===== src/rtl/text_pkg.sv =====
// Shared definitions for the character buffer: control codes, printable range,
// handshake FSM states and the cursor-advance rule.
// Ports: none (package only).
package text_pkg;

  localparam logic [7:0] CHAR_BS    = 8'h08;
  localparam logic [7:0] CHAR_LF    = 8'h0A;
  localparam logic [7:0] CHAR_FF    = 8'h0C;
  localparam logic [7:0] CHAR_SPACE = 8'h20;

  localparam logic [7:0] PRINT_LO   = 8'h20;
  localparam logic [7:0] PRINT_HI   = 8'h7E;

  typedef enum logic [1:0] {
    ST_IDLE  = 2'd0,
    ST_ACK   = 2'd1,
    ST_SWEEP = 2'd2
  } state_t;

  // Unbounded next cursor position; the caller folds it into the buffer
  // (wrap or park). A newline jumps to the first cell of the next line.
  function automatic int cursor_adv(input int pos, input int cols, input logic newline);
    return newline ? ((pos | (cols - 1)) + 1) : (pos + 1);
  endfunction

endpackage


===== src/rtl/text_buf_ram.sv =====
// Character cell store: DEPTH x WIDTH simple dual-port RAM, one synchronous write
// port and one registered read port (1-cycle latency, read-during-write returns old data).
// Ports: clk_i/rst_i, we_i/waddr_i/wdata_i write side, raddr_i/rdata_o read side.
module text_buf_ram #(
  parameter int              DEPTH   = 32,
  parameter int              WIDTH   = 8,
  parameter logic [WIDTH-1:0] RST_VAL = '0
) (
  input  logic                     clk_i,
  input  logic                     rst_i,
  input  logic                     we_i,
  input  logic [$clog2(DEPTH)-1:0] waddr_i,
  input  logic [WIDTH-1:0]         wdata_i,
  input  logic [$clog2(DEPTH)-1:0] raddr_i,
  output logic [WIDTH-1:0]         rdata_o
);

  logic [WIDTH-1:0] mem_q [DEPTH];
  logic [WIDTH-1:0] rdata_q;

  // Array itself carries no reset so it can map onto RAM primitives.
  always_ff @(posedge clk_i) begin
    if (we_i) mem_q[waddr_i] <= wdata_i;
  end

  always_ff @(posedge clk_i or posedge rst_i) begin
    if (rst_i) rdata_q <= RST_VAL;
    else       rdata_q <= mem_q[raddr_i];
  end

  assign rdata_o = rdata_q;

endmodule


===== src/rtl/text_buf.sv =====
// Character buffer between keyboard decoder and display: four-phase read_ready/read
// capture, cursor-based storage with BS/LF/FF handling, background clear sweep.
// Latency: ack 1 cycle after read_ready; capture on the edge read_ready is seen low.
// Backpressure: while busy (sweep) read stays low and read_ready simply waits.
// Ports: clk/rst, read_ready/char_in/read (decoder side), char_addr/char_out (display
// side), cursor/busy/full status.
module text_buf
  import text_pkg::*;
#(
  parameter int DEPTH = 32,
  parameter int COLS  = 16,
  parameter int WIDTH = 8,
  parameter int WRAP  = 1
) (
  input  logic                     clk,
  input  logic                     rst,
  input  logic                     read_ready,
  input  logic [WIDTH-1:0]         char_in,
  output logic                     read,
  input  logic [$clog2(DEPTH)-1:0] char_addr,
  output logic [WIDTH-1:0]         char_out,
  output logic [$clog2(DEPTH)-1:0] cursor,
  output logic                     busy,
  output logic                     full
);

  localparam int AW = $clog2(DEPTH);
  localparam logic [WIDTH-1:0] SPACE = WIDTH'(CHAR_SPACE);

  state_t         state_q, state_d;
  logic [AW-1:0]  sweep_q, sweep_d;
  logic [AW-1:0]  cursor_q, cursor_d;
  logic           full_q, full_d;

  logic           capture;
  logic           is_print, is_bs, is_lf, is_ff;
  int             nxt;
  logic           hs_we;
  logic [AW-1:0]  hs_addr;
  logic [WIDTH-1:0] hs_dat;
  logic           ram_we;
  logic [AW-1:0]  ram_addr;
  logic [WIDTH-1:0] ram_dat;

  assign is_print = (char_in >= WIDTH'(PRINT_LO)) && (char_in <= WIDTH'(PRINT_HI));
  assign is_bs    = (char_in == WIDTH'(CHAR_BS));
  assign is_lf    = (char_in == WIDTH'(CHAR_LF));
  assign is_ff    = (char_in == WIDTH'(CHAR_FF));
  assign capture  = (state_q == ST_ACK) && !read_ready;

  // FSM: state register. Reset lands in SWEEP so memory is initialised.
  always_ff @(posedge clk or posedge rst) begin
    if (rst) state_q <= ST_SWEEP;
    else     state_q <= state_d;
  end

  // FSM: next state.
  always_comb begin
    state_d = state_q;
    unique case (state_q)
      ST_SWEEP: if (sweep_q == AW'(DEPTH - 1)) state_d = ST_IDLE;
      ST_IDLE:  if (read_ready) state_d = ST_ACK;
      ST_ACK:   if (!read_ready) state_d = is_ff ? ST_SWEEP : ST_IDLE;
      default:  state_d = ST_IDLE;
    endcase
  end

  // FSM: outputs.
  always_comb begin
    read = (state_q == ST_ACK);
    busy = (state_q == ST_SWEEP);
  end

  // Cursor, full flag, sweep counter and the handshake-side write request.
  always_comb begin
    cursor_d = cursor_q;
    full_d   = full_q;
    sweep_d  = sweep_q;
    hs_we    = 1'b0;
    hs_addr  = cursor_q;
    hs_dat   = char_in;
    nxt      = cursor_adv(int'(cursor_q), COLS, is_lf);
    // Counter naturally rolls back to 0 after the last cell.
    if (state_q == ST_SWEEP) sweep_d = sweep_q + AW'(1);
    if (capture) begin
      if (is_print || is_lf) begin
        // A parked cursor drops printables and newlines silently.
        if (!full_q) begin
          hs_we = is_print;
          if (nxt >= DEPTH && WRAP == 0) begin
            full_d   = 1'b1;
            cursor_d = AW'(DEPTH - 1);
          end else begin
            // DEPTH is a power of two, so truncation is the modulo wrap.
            cursor_d = AW'(nxt);
          end
        end
      end else if (is_bs) begin
        if (full_q) begin
          // Cursor already sits on the last cell; just unpark and blank it.
          full_d = 1'b0;
          hs_we  = 1'b1;
          hs_dat = SPACE;
        end else if (cursor_q != '0) begin
          cursor_d = cursor_q - AW'(1);
          hs_we    = 1'b1;
          hs_addr  = cursor_q - AW'(1);
          hs_dat   = SPACE;
        end
      end else if (is_ff) begin
        cursor_d = '0;
        full_d   = 1'b0;
        sweep_d  = '0;
      end
    end
  end

  always_ff @(posedge clk or posedge rst) begin
    if (rst) begin
      sweep_q  <= '0;
      cursor_q <= '0;
      full_q   <= 1'b0;
    end else begin
      sweep_q  <= sweep_d;
      cursor_q <= cursor_d;
      full_q   <= full_d;
    end
  end

  // Sweep owns the write port whenever it runs.
  assign ram_we   = busy | hs_we;
  assign ram_addr = busy ? sweep_q : hs_addr;
  assign ram_dat  = busy ? SPACE : hs_dat;

  text_buf_ram #(
    .DEPTH   (DEPTH),
    .WIDTH   (WIDTH),
    .RST_VAL (SPACE)
  ) u_ram (
    .clk_i   (clk),
    .rst_i   (rst),
    .we_i    (ram_we),
    .waddr_i (ram_addr),
    .wdata_i (ram_dat),
    .raddr_i (char_addr),
    .rdata_o (char_out)
  );

  assign cursor = cursor_q;
  assign full   = full_q;

endmodule


===== config.mk =====
export PLATFORM = asap7
export DESIGN_NAME = text_buf
export DESIGN_NICKNAME = d
export VERILOG_FILES = /design/src/rtl/text_pkg.sv /design/src/rtl/text_buf_ram.sv /design/src/rtl/text_buf.sv
export SDC_FILE = /design/constraint.sdc
export NUM_CORES = 1
export LEC_CHECK = 0
export BUFFER_PORTS_ARGS = -buffer_cell BUFx2_ASAP7_75t_R
export CAP_MARGIN = 40
export CORE_MARGIN = 1.5
export CORE_UTILIZATION = 50
export CORNER = BC
export CTS_BUF_LIST = BUFx8_ASAP7_75t_R
export CTS_CLUSTER_DIAMETER = 50
export DETAILED_ROUTE_END_ITERATION = 12
export PLACE_DENSITY = 0.65
export SETUP_SLACK_MARGIN = 20.0
export SYNTH_ARGS = -nofsm -noshare
export SYNTH_HDL_FRONTEND = slang
export SYNTH_SLANG_ARGS = --single-unit

===== constraint.sdc =====
# times in ps, capacitances in fF
create_clock -name clk -period 459 [get_ports clk]
set_clock_uncertainty 5 [all_clocks]
set_input_delay 45.9 -clock clk [delete_from_list [all_inputs] [get_ports clk]]
set_output_delay 45.9 -clock clk [all_outputs]
set_load 0.5 [all_outputs]

==> results of run 1 <==
==> area by class of cell <==
type / instances / area share
clock buffers: 45 / 0.0384
clock inverters: 15 / 0.00341
inverters: 167 / 0.0356
multi-input cells: 1012 / 0.477
flip-flops and latches: 276 / 0.401
well taps: 146 / 0.0208
tie cells: 21 / 0.00448
repair buffers: 45 / 0.0186
==> metal layers <==
| layer | up-vias | track usage | share of wire |
|---|---|---|---|
| M1 | 5292 | - | - |
| M2 | 7626 | 0.245 | 0.42 |
| M3 | 761 | 0.190 | 0.47 |
| M4 | 79 | 0.0239 | 0.089 |
| M5 | 3 | 0.0178 | 0.021 |
| M6 | 0 | 0 | 0.00023 |
| M7 | - | 0 | 0 |
==> cells in the mapped netlist, drive strengths merged (2+ instances only) <==
cell type,n
INV,167
AND2,36
OR3,53
OR4,6
OR2,4
AOI22,3
OAI22,2
BUF,142
NAND2,186
NOR2,87
OA21,96
AO32,3
OR5,19
AO21,188
DFFHQN,256
AND4,3
AND3,121
AO211,2
OAI21,3
DFFASRHQN,20
OA211,126
AOI21,67
==> cells in the final DEF, fill, tap and decap left out, types with 2 or more instances in the layout <==
cell,netlist,final
OR4x1,4,4
OR2x2,3,3
DFFASRHQNx1,20,20
BUFx3,25,9
TIEHIx1,1,20
OR4x2,2,2
AND4x1,2,2
BUFx8,0,45
AO32x1,3,3
OAI21x1,3,3
NOR2x1,87,87
BUFx6f,11,5
OR3x1,53,53
AOI21x1,67,67
AO21x1,184,184
OAI22x1,2,2
AO21x2,4,4
OA211x2,126,126
DFFHQNx1,256,256
OR5x1,19,19
INVx1,167,179
AO211x2,2,2
NAND2x1,184,184
OA21x2,96,96
AOI22x1,3,3
AND2x2,36,36
BUFx2,98,30
NAND2x2,2,2
INVx2,0,3
AND3x1,121,121
==> final timing paths <==
| check | startpoint | to | slack [ps] |
|---|---|---|---|
| max | state_q[1] | u_ram.mem_q[25][5] | 90 |
| min | char_addr[4] | u_ram.rdata_o[0] | 4 |
| max reg2reg | state_q[1] | u_ram.mem_q[25][5] | 90 |
| min reg2reg | u_ram.mem_q[3][7] | u_ram.mem_q[3][7] | 31 |
| max in group asynchronous | rst | u_ram.rdata_o[5] | 372 |
| min in group asynchronous | rst | cursor[4] | 17 |
==> state kept, by name, indices dropped and copies added, names as in the netlist <==
register,count
u_ram.mem_q,256
u_ram.rdata_o,8
cursor,5
sweep_q,5
state_q,2
==> repair_timing <==
item / 4_1_cts / 5_1_grt
hold endpoints to repair: 1 / 0
hold buffers: 1 / 0
resized for setup: 0 / 0
==> cells by family (layout without fill, tap and decap cells) <==
group | after synthesis | count (layout) | share of synthesized area
simple gates | 518 | 518 | 0.231
other cells | 2 | 21 | 0.000436
flops | 276 | 276 | 0.410
compound gates | 493 | 493 | 0.256
buf+inv | 309 | 272 | 0.101
xor+xnor | 1 | 1 | 0.000800
==> metrics by stage <==
step | area [sq um] | util
2_1_floorplan | 201 | -
3_3_place_gp | 196 | 0.499
3_5_place_dp | 196 | 0.499
4_1_cts | 205 | 0.520
5_1_grt | 205 | 0.520
6_report | 205 | 0.520
==> where the power goes <==
group / switching [W] / leakage (nW) / internal (W)
registers: 0.0000687 / 39.7 / 0.00109
clock network: 0.000333 / 7.14 / 0.000448
logic: 0.000259 / 84.0 / 0.000222
total: 0.000662 / 131 / 0.00176
==> critical path, delay by kind of cell, from the launching register on <==
kind | cells | cell delay (ps)
buffers and inverters | 2 | 62
AOI/OAI and AO/OA | 3 | 109
DFF | 1 | 48
and+or+nand+nor | 3 | 125
==> results.md, run 1 <==
• period utilisation layout: 0.803
• unrepaired setup endpoints after global routing: false
• PnR worst setup slack: 90.4 ps
• overflow left after global routing: 0
• IR Drop Worst-Case VDD: 0.00324 V
• later-pin clock latency in the skew report: 62 ps
• number of vias per cell after detailed routing: 7.97
• overall power after layout: 0.00243 W
• maximum level of the CTS H-tree: 2
• relative max-transition margin: 0.461
• fillers: 2092
• total clock buffers created by CTS: 34
• cell accounting for the most synthesized area: DFFHQNx1
• antenna diode count: 0
• wire length of the first global-routing pass: 6630 um
• core box area: 394 sq um
• effective utilization at floorplan: 0.509
• Setup Buffers After CTS: 0
• Distinct cells, synth: 39
• top flip-flop cell by instance count after synthesis: DFFHQNx1
• WL/cell: 2.56 um
• maximum fanout along the worst path: 17
• Synth area leaders: DFFHQNx1 37%, AO21x1 8.0%, NAND2x1 8.0%
• required time at the worst-slack endpoint: 506 ps
• max-slew violations: 0
• class of the tightest hold or removal check: in -> reg
• max incr delay on CP: 59 ps
• layout cell share with drive strength beyond 1: 0.233
• Iteration-0 DRC Markers: 449
• amount of wire on M4 after detailed routing: 394 um
• DPL Wire Length: 2730 um
• number of nets still failing antenna checks after routing: 0
• nets: 1573
• Worst Setup End Kind: flop
• Buffers on Ports: 30
• number of placed instances with taps included: 1666
• total length of routed M3 wires: 2080 um
• TritonCTS clock tree: done
• critical path start-end classification: reg -> reg
• final-layout setup total negative slack: 0 ps
• Total GRT Usage: 0.0977
• critical path launch point type: flop
• DIE WIDTH: 23.0 um
• sum of routed wire length over all layers: 4420 um
• root buffer cell: BUFx8
• depth of the worst register-to-register path: 8
• clock transition at the registers of the reported paths: 12 ps
• Cells on Worst Hold Path: 2
• Syn Inst Count: 1599
• via count of the first global-routing pass: 11781
• critical path, cell by cell: INVx1 -> NAND2x1 -> INVx1 -> AOI21x1 -> AOI211x1 -> AND3x1 -> NAND2x1 -> OA21x2
• Final GP Congestion: 0.553
• I/O pins: 32
• cell at the slowest stage of the critical path: AOI211x1
• Ys Warns: 1
• result of the run: complete, no violations
• vias post-DR: 13761
• async set-or-reset flop fraction in the synthesized netlist: 0.0725
• number of optimization iterations in the first detailed-route pass: 4
• Post-Route Hold Slack: 4.19 ps
• Final Hold Viols: 0
• max-cap viol count: 0
• sequential cell area fraction in the yosys report: 0.410
• area taken by multi-input logic gates: 97.9 sq um
• total power divided by cell area: 11800 nW/um^2
• area taken by flip-flops and latches: 82.2 sq um
• number of clock sinks seen by CTS: 276
• Slew @ Worst Pin: 172 ps
• worst setup timing slack at the placement stage: 81.9 ps
• M2 Wirelength: 1840 um
• maximum clock insertion buffer count: 3
• arrival time worst endpoint: 416 ps
• final std cells w/o fill: 1727
• number of register bits inferred by synthesis: 276
• area of the mapped netlist: 201 sq um
• DRC errors left: 0
• area share of the largest cell type after synthesis: 0.372
• Final Critical Period: 369 ps
• count of final setup violators: 0
• pin count of the biggest net entering global routing: 70
• synthesis-to-finish area growth: 2.22%
• top achievable clock speed: 2710 MHz
• Die Outline Area: 530 sq um
• number of rows created at floorplan: 73
• static power due to leakage: 131 nW
• die height: 23.0 um
• post-synthesis average cell area: 0.125 sq um
(Power assumes the default switching activity.)
==> run 2, diff against run 1 <==
==> constraint.sdc (replaced) <==
# times in ps, capacitances in fF
create_clock -name clk -period 340 [get_ports clk]
set_clock_uncertainty 5 [all_clocks]
set_input_delay 34 -clock clk [delete_from_list [all_inputs] [get_ports clk]]
set_output_delay 34 -clock clk [all_outputs]
set_load 0.5 [all_outputs]
==> results.md, run 2 (synthesis results as in run 1) <==
• clock transition at the registers of the reported paths: 12 ps
• core box area: 394 sq um
• final-layout setup total negative slack: 0 ps
• highest signal layer in the routed design: M7
• via count of the first global-routing pass: 11903
• required time at the worst-slack endpoint: 392 ps
• fillers: 2128
• synthesis-to-finish area growth: 4.37%
• M2 Wirelength: 1870 um
• I/O pins: 32
• DIE WIDTH: 23.0 um
• maximum level of the CTS H-tree: 1
• Total GRT Usage: 0.0986
• number of flip-flops under the largest register name: 256
• period utilisation layout: 0.926
• final std cells w/o fill: 1770
• WL/cell: 2.52 um
• Die Outline Area: 530 sq um
• unrepaired setup endpoints after global routing: false
• total power divided by cell area: 15100 nW/um^2
• number of rows created at floorplan: 73
• total clock buffers created by CTS: 31
• Iteration-0 DRC Markers: 418
• critical path start-end classification: reg -> reg
• nets: 1625
• sum of routed wire length over all layers: 4470 um
• Slew @ Worst Pin: 161 ps
• Buffers on Ports: 30
• maximum clock insertion buffer count: 3
• area taken by multi-input logic gates: 98.4 sq um
• effective utilization at floorplan: 0.509
• arrival time worst endpoint: 367 ps
• most used cells in the layout excluding fill and tap cells: 256 x DFFHQNx1, 184 x AO21x1, 175 x NAND2x1, 174 x INVx1, 126 x OA211x2
• max-slew violations: 0
• Final Critical Period: 315 ps
• area taken by flip-flops and latches: 82.2 sq um
• antenna diode count: 0
• Final GP Congestion: 0.595
• root buffer cell: BUFx8
• static power due to leakage: 137 nW
• total length of routed M3 wires: 2100 um
• number of optimization iterations in the first detailed-route pass: 4
• IR Drop Worst-Case VDD: 0.00534 V
• number of placed instances with taps included: 1713
• top achievable clock speed: 3180 MHz
• wire length of the first global-routing pass: 6680 um
• Worst Setup End Kind: flop
• leading cell type in the layout, fill and taps excluded: DFFHQNx1
• Final Hold Viols: 0
• later-pin clock latency in the skew report: 66 ps
• count of final setup violators: 0
• Register-to-Register Setup Slack: 25 ps
• largest register by flop count: u_ram.mem_q
• number of vias per cell after detailed routing: 7.80
• layout cell share with drive strength beyond 1: 0.263
• pin count of the biggest net entering global routing: 65
• relative max-transition margin: 0.496
• vias post-DR: 13807
• depth of the worst register-to-register path: 10
• DRC errors left: 0
• critical path launch point type: flop
• number of clock sinks seen by CTS: 276
• max-cap viol count: 0
• result of the run: complete, no violations
• number of nets still failing antenna checks after routing: 0
• maximum fanout along the worst path: 15
• overflow left after global routing: 0
• DPL Wire Length: 2860 um
• amount of wire on M4 after detailed routing: 383 um
• TritonCTS clock tree: done
• class of the tightest hold or removal check: in -> async
• die height: 23.0 um
-- run 2: layout make-up --
class,instances,area share
Sequential cell,276,0.393
Inverter,167,0.0350
Tap cell,146,0.0203
Clock inverter,14,0.00341
Clock buffer,34,0.0284
Multi-Input combinational cell,1012,0.470
Tie cell,21,0.00439
Timing Repair Buffer,100,0.0453
-- run 2: stage by stage --
stage                      util  hold slack [ps]  setup slack (ps)  area, sq um  power (W)
after global routing      0.531             4.67              20.7          209    0.00324
after floorplan               -             29.3              30.7          201    0.00219
final                     0.531             6.86              25.1          209    0.00316
after global placement    0.511             30.1              7.69          201    0.00228
after CTS                 0.529             3.82              22.8          208    0.00316
after detailed placement  0.511             30.4              5.21          201    0.00229
-- run 2: path summary, 6_finish.rpt --
| kind | start | endpoint |
|---|---|---|
| max in group asynchronous | rst | state_q[1] |
| min in group clk | read_ready | state_q[0] |
| worst min-delay path | rst | u_ram.rdata_o[0] |
| worst max-delay path | cursor[1] | u_ram.mem_q[14][2] |
| worst min register to register | u_ram.mem_q[13][7] | u_ram.mem_q[13][7] |
| worst max register to register | cursor[1] | u_ram.mem_q[14][2] |
-- run 2: critical path: stages, from the launching register on --
cell	delay [ps]
DFFASRHQNx1	43
BUFx6f	17
AND4x1	27
AOI22x1	12
OR5x1	39
AO32x1	51
BUFx3	25
OR5x1	25
BUFx3	24
NAND2x1	12
OA21x2	16
-- run 2: power breakdown --
| group | switching [W] | leakage (nW) | internal, W |
|---|---|---|---|
| Combinational | 0.000370 | 92.0 | 0.000332 |
| Clock | 0.000435 | 5.52 | 0.000461 |
| Sequential | 0.0000849 | 39.7 | 0.00148 |
| Total | 0.000890 | 137 | 0.00227 |
-- run 2: routing by layer --
| metal | track usage | vias up |
|---|---|---|
| M4 | 0.0181 | 92 |
| M1 | - | 5387 |
| M6 | 0 | 6 |
| M7 | 0.00306 | - |
| M3 | 0.193 | 730 |
| M5 | 0.0182 | 6 |
| M2 | 0.248 | 7586 |
-- run 2: repair_timing --
item	in CTS	in global routing
resized for setup	0	12
setup buffers	0	2
hold endpoints to repair	17	0
endpoints found under the setup margin	0	87
hold buffers	7	0
==> run 3, diff against run 2 <==
--- a/config.mk
+++ b/config.mk
@@ -5,6 +5,7 @@
 export SDC_FILE = /design/constraint.sdc
 export NUM_CORES = 1
 export LEC_CHECK = 0
+export ABC_AREA = 1
 export BUFFER_PORTS_ARGS = -buffer_cell BUFx2_ASAP7_75t_R
 export CAP_MARGIN = 40
 export CORE_MARGIN = 1.5
==> results.md, run 3 <==
• max-slew violations: 0
• wire length of the first global-routing pass: 8530 um
• post-synthesis average cell area: 0.125 sq um
• Worst Setup End Kind: flop
• period utilisation layout: 0.913
• PnR worst setup slack: 29.5 ps
• synthesis-to-finish area growth: 5.68%
• Final Hold Viols: 0
• later-pin clock latency in the skew report: 64 ps
• source of the worst hold timing path: char_in[2]
• Distinct cells, synth: 35
• most used cells in the layout excluding fill and tap cells: 331 x NAND2x1, 308 x INVx1, 269 x AO21x1, 256 x DFFHQNx1, 255 x OAI21x1
• max incr delay on CP: 55 ps
• core box area: 496 sq um
• hold worst-path end: sweep_q[1]
• largest register by flop count: u_ram.mem_q
• cell accounting for the most synthesized area: DFFHQNx1
• overall power after layout: 0.00380 W
• class of the tightest hold or removal check: in -> reg
• unrepaired setup endpoints after global routing: false
• via count of the first global-routing pass: 15497
• number of vias per cell after detailed routing: 7.55
• Synth top cells by count: 334 x NAND2x1, 293 x INVx1, 269 x AO21x1
• total clock buffers created by CTS: 36
• depth of the worst register-to-register path: 10
• Ys Warns: 1
• M2 Wirelength: 2180 um
• number of rows created at floorplan: 82
• Post-Route Hold Slack: 4.86 ps
• dominant combinational cell family by area after synthesis: simple AND/OR/NAND/NOR gates
• async set-or-reset flop fraction in the synthesized netlist: 0.0725
• Final GP Congestion: 0.563
• DRC errors left: 0
• IR Drop Worst-Case VDD: 0.00593 V
• Iteration-0 DRC Markers: 306
• Register-to-Register Setup Slack: 30 ps
• total power divided by cell area: 14200 nW/um^2
• pin count of the biggest net entering global routing: 69
• cell at the slowest stage of the critical path: DFFASRHQNx1
• critical path start-end classification: reg -> reg
• WL/cell: 2.48 um
• count of final setup violators: 0
• Slew @ Worst Pin: 206 ps
• total length of routed M3 wires: 2720 um
• number of register bits inferred by synthesis: 276
• layout cell share with drive strength beyond 1: 0.139
• result of the run: complete, no violations
• arrival time worst endpoint: 359 ps
• nets: 2056
• relative max-transition margin: 0.355
• effective utilization at floorplan: 0.509
• sum of buffers and inverters on the critical path: 2
• sum of routed wire length over all layers: 5530 um
• Cells on Worst Hold Path: 4
• amount of wire on M4 after detailed routing: 514 um
• Total GRT Usage: 0.104
• top achievable clock speed: 3220 MHz
• portion of total power attributed to the clock network: 0.281
• maximum fanout along the worst path: 22
• DPL Wire Length: 3550 um
• most common cell in the synthesized netlist: NAND2x1
• maximum clock insertion buffer count: 3
• Internal Dissipation: 0.00252 W
• overflow left after global routing: 0
• number of nets still failing antenna checks after routing: 0
• antenna diode count: 0
• Die Outline Area: 649 sq um
• final-layout setup total negative slack: 0 ps
• worst setup timing slack at the placement stage: 17.0 ps
• Sw Pwr: 0.00128 W
• Synth area leaders: DFFHQNx1 30%, NAND3x1 13%, OAI21x1 12%
• TritonCTS clock tree: done
• DIE WIDTH: 25.5 um
• area share of the largest cell type after synthesis: 0.296
• xor/xnor share of the synthesized area: 0.00254
• R2R Path Start: state_q[1]
• fraction of the mapped netlist area in compound gates: 0.244
• static power due to leakage: 167 nW
• Final Critical Period: 310 ps
• logic depth of the worst setup path including buffers: 10
• power share of the sequential group: 0.426
• I/O pins: 32
• critical path, cell by cell: NAND3x1 -> NOR3x2 -> NAND2x1 -> AOI21x1 -> INVx2 -> NOR2x1 -> NAND2x1 -> BUFx3 -> OAI21x1 -> NAND2x1
• Sw Ratio: 0.337
• Buffers on Ports: 30
• critical path launch point type: flop
• clock transition at the registers of the reported paths: 11 ps
• endpoint of the worst register-to-register path: u_ram.mem_q[7][5]
• number of flip-flops under the largest register name: 256
• Crit path top cell by count: NAND2x1
• post-synthesis simple-gate area fraction: 0.312
• post-synthesis adder-cell area fraction: 0
• maximum level of the CTS H-tree: 2
• vias post-DR: 16854
• root buffer cell: BUFx8
• Top delay family on crit path: simple AND/OR/NAND/NOR gates
• power share of the combinational group: 0.293
• area of the mapped netlist: 252 sq um
• top flip-flop cell by instance count after synthesis: DFFHQNx1
• Syn Inst Count: 2017
• required time at the worst-slack endpoint: 388 ps
• number of optimization iterations in the first detailed-route pass: 6
• max-cap viol count: 0
• number of clock sinks seen by CTS: 276
• die height: 25.5 um
• leading cell type in the layout, fill and taps excluded: NAND2x1
• sequential cell area fraction in the yosys report: 0.326
==> run 3: changes by cell type in the layout (fill, tap and decap cells not counted), sizes merged, moves of 18 or more <==
cell / previous run / this run
NOR2: 87 / 49
AOI21: 67 / 25
OAI21: 3 / 255
AO21: 188 / 269
OR5: 19 / 1
OA21: 96 / 35
NAND3: 1 / 227
INV: 181 / 319
AND2: 36 / 3
NAND2: 186 / 339
AND3: 121 / 42
BUF: 134 / 187
OA211: 126 / 1
OR3: 53 / 0
==> run 3: worst register-to-register path, stage by stage (launching register included) <==
cell and delay, ps:
DFFASRHQNx1 55, NAND3x1 36, NOR3x2 30, NAND2x1 18
AOI21x1 20, INVx2 20, NOR2x1 17, NAND2x1 19
BUFx3 34, OAI21x1 34, NAND2x1 13
==> run 3: stage by stage <==
stage,instance area (sq um),std cells,utilization
after floorplan,253,2036,-
after global placement,256,2151,0.517
after detailed placement,257,2153,0.518
after CTS,266,2225,0.536
after global routing,267,2232,0.538
final,267,2232,0.538
==> run 3: cell families after synthesis <==
group | count (synthesis)
buffers and inverters | 474
xor gates and xnor gates | 4
other | 2
AOI/OAI and AO/OA | 597
and+or+nand+nor | 664
DFF | 276
==> run 3: area by class of cell <==
| type | count | area [sq um] |
|---|---|---|
| Sequential cell | 276 | 82.2 |
| Tie cell | 21 | 0.919 |
| Clock buffer | 43 | 7.52 |
| Tap cell | 164 | 4.78 |
| Timing Repair Buffer | 144 | 15.4 |
| Fill cell | 2659 | 229 |
| Multi-Input combinational cell | 1265 | 142 |
| Clock inverter | 23 | 1.18 |
| Inverter | 296 | 13.0 |
==> run 3: repair_timing <==
action / CTS / global route
endpoints found under the hold margin: 14 / 0
hold buffers: 6 / 0
setup buffers: 0 / 7
setup endpoints to repair: 0 / 89
gates resized for setup: 0 / 1
==> run 3: power groups by stage <==
stage | logic [W] | registers (W) | clock network (W)
2_1_floorplan | 0.00100 | 0.00165 | 0
3_3_place_gp | 0.00109 | 0.00166 | 0
3_5_place_dp | 0.00110 | 0.00166 | 0
4_1_cts | 0.00111 | 0.00162 | 0.00107
5_1_grt | 0.00116 | 0.00163 | 0.00112
6_report | 0.00111 | 0.00162 | 0.00106
==> run 3: worst max-delay path by stage <==
stage / from / end
floorplan: state_q[0] / u_ram.mem_q[17][0]
global placement: cursor[0] / u_ram.mem_q[10][1]
detailed placement: cursor[0] / u_ram.mem_q[17][2]
CTS: cursor[0] / u_ram.mem_q[25][2]
global route: cursor[0] / u_ram.mem_q[15][6]
finish: state_q[1] / u_ram.mem_q[7][5]
==> run 3: routing by layer <==
layer,vias up,GRT usage,share of wire
M7,-,0,0
M3,871,0.212,0.49
M2,9391,0.253,0.39
M6,0,0,0
M5,0,0.0168,0.020
M1,6494,-,-
M4,98,0.0206,0.093
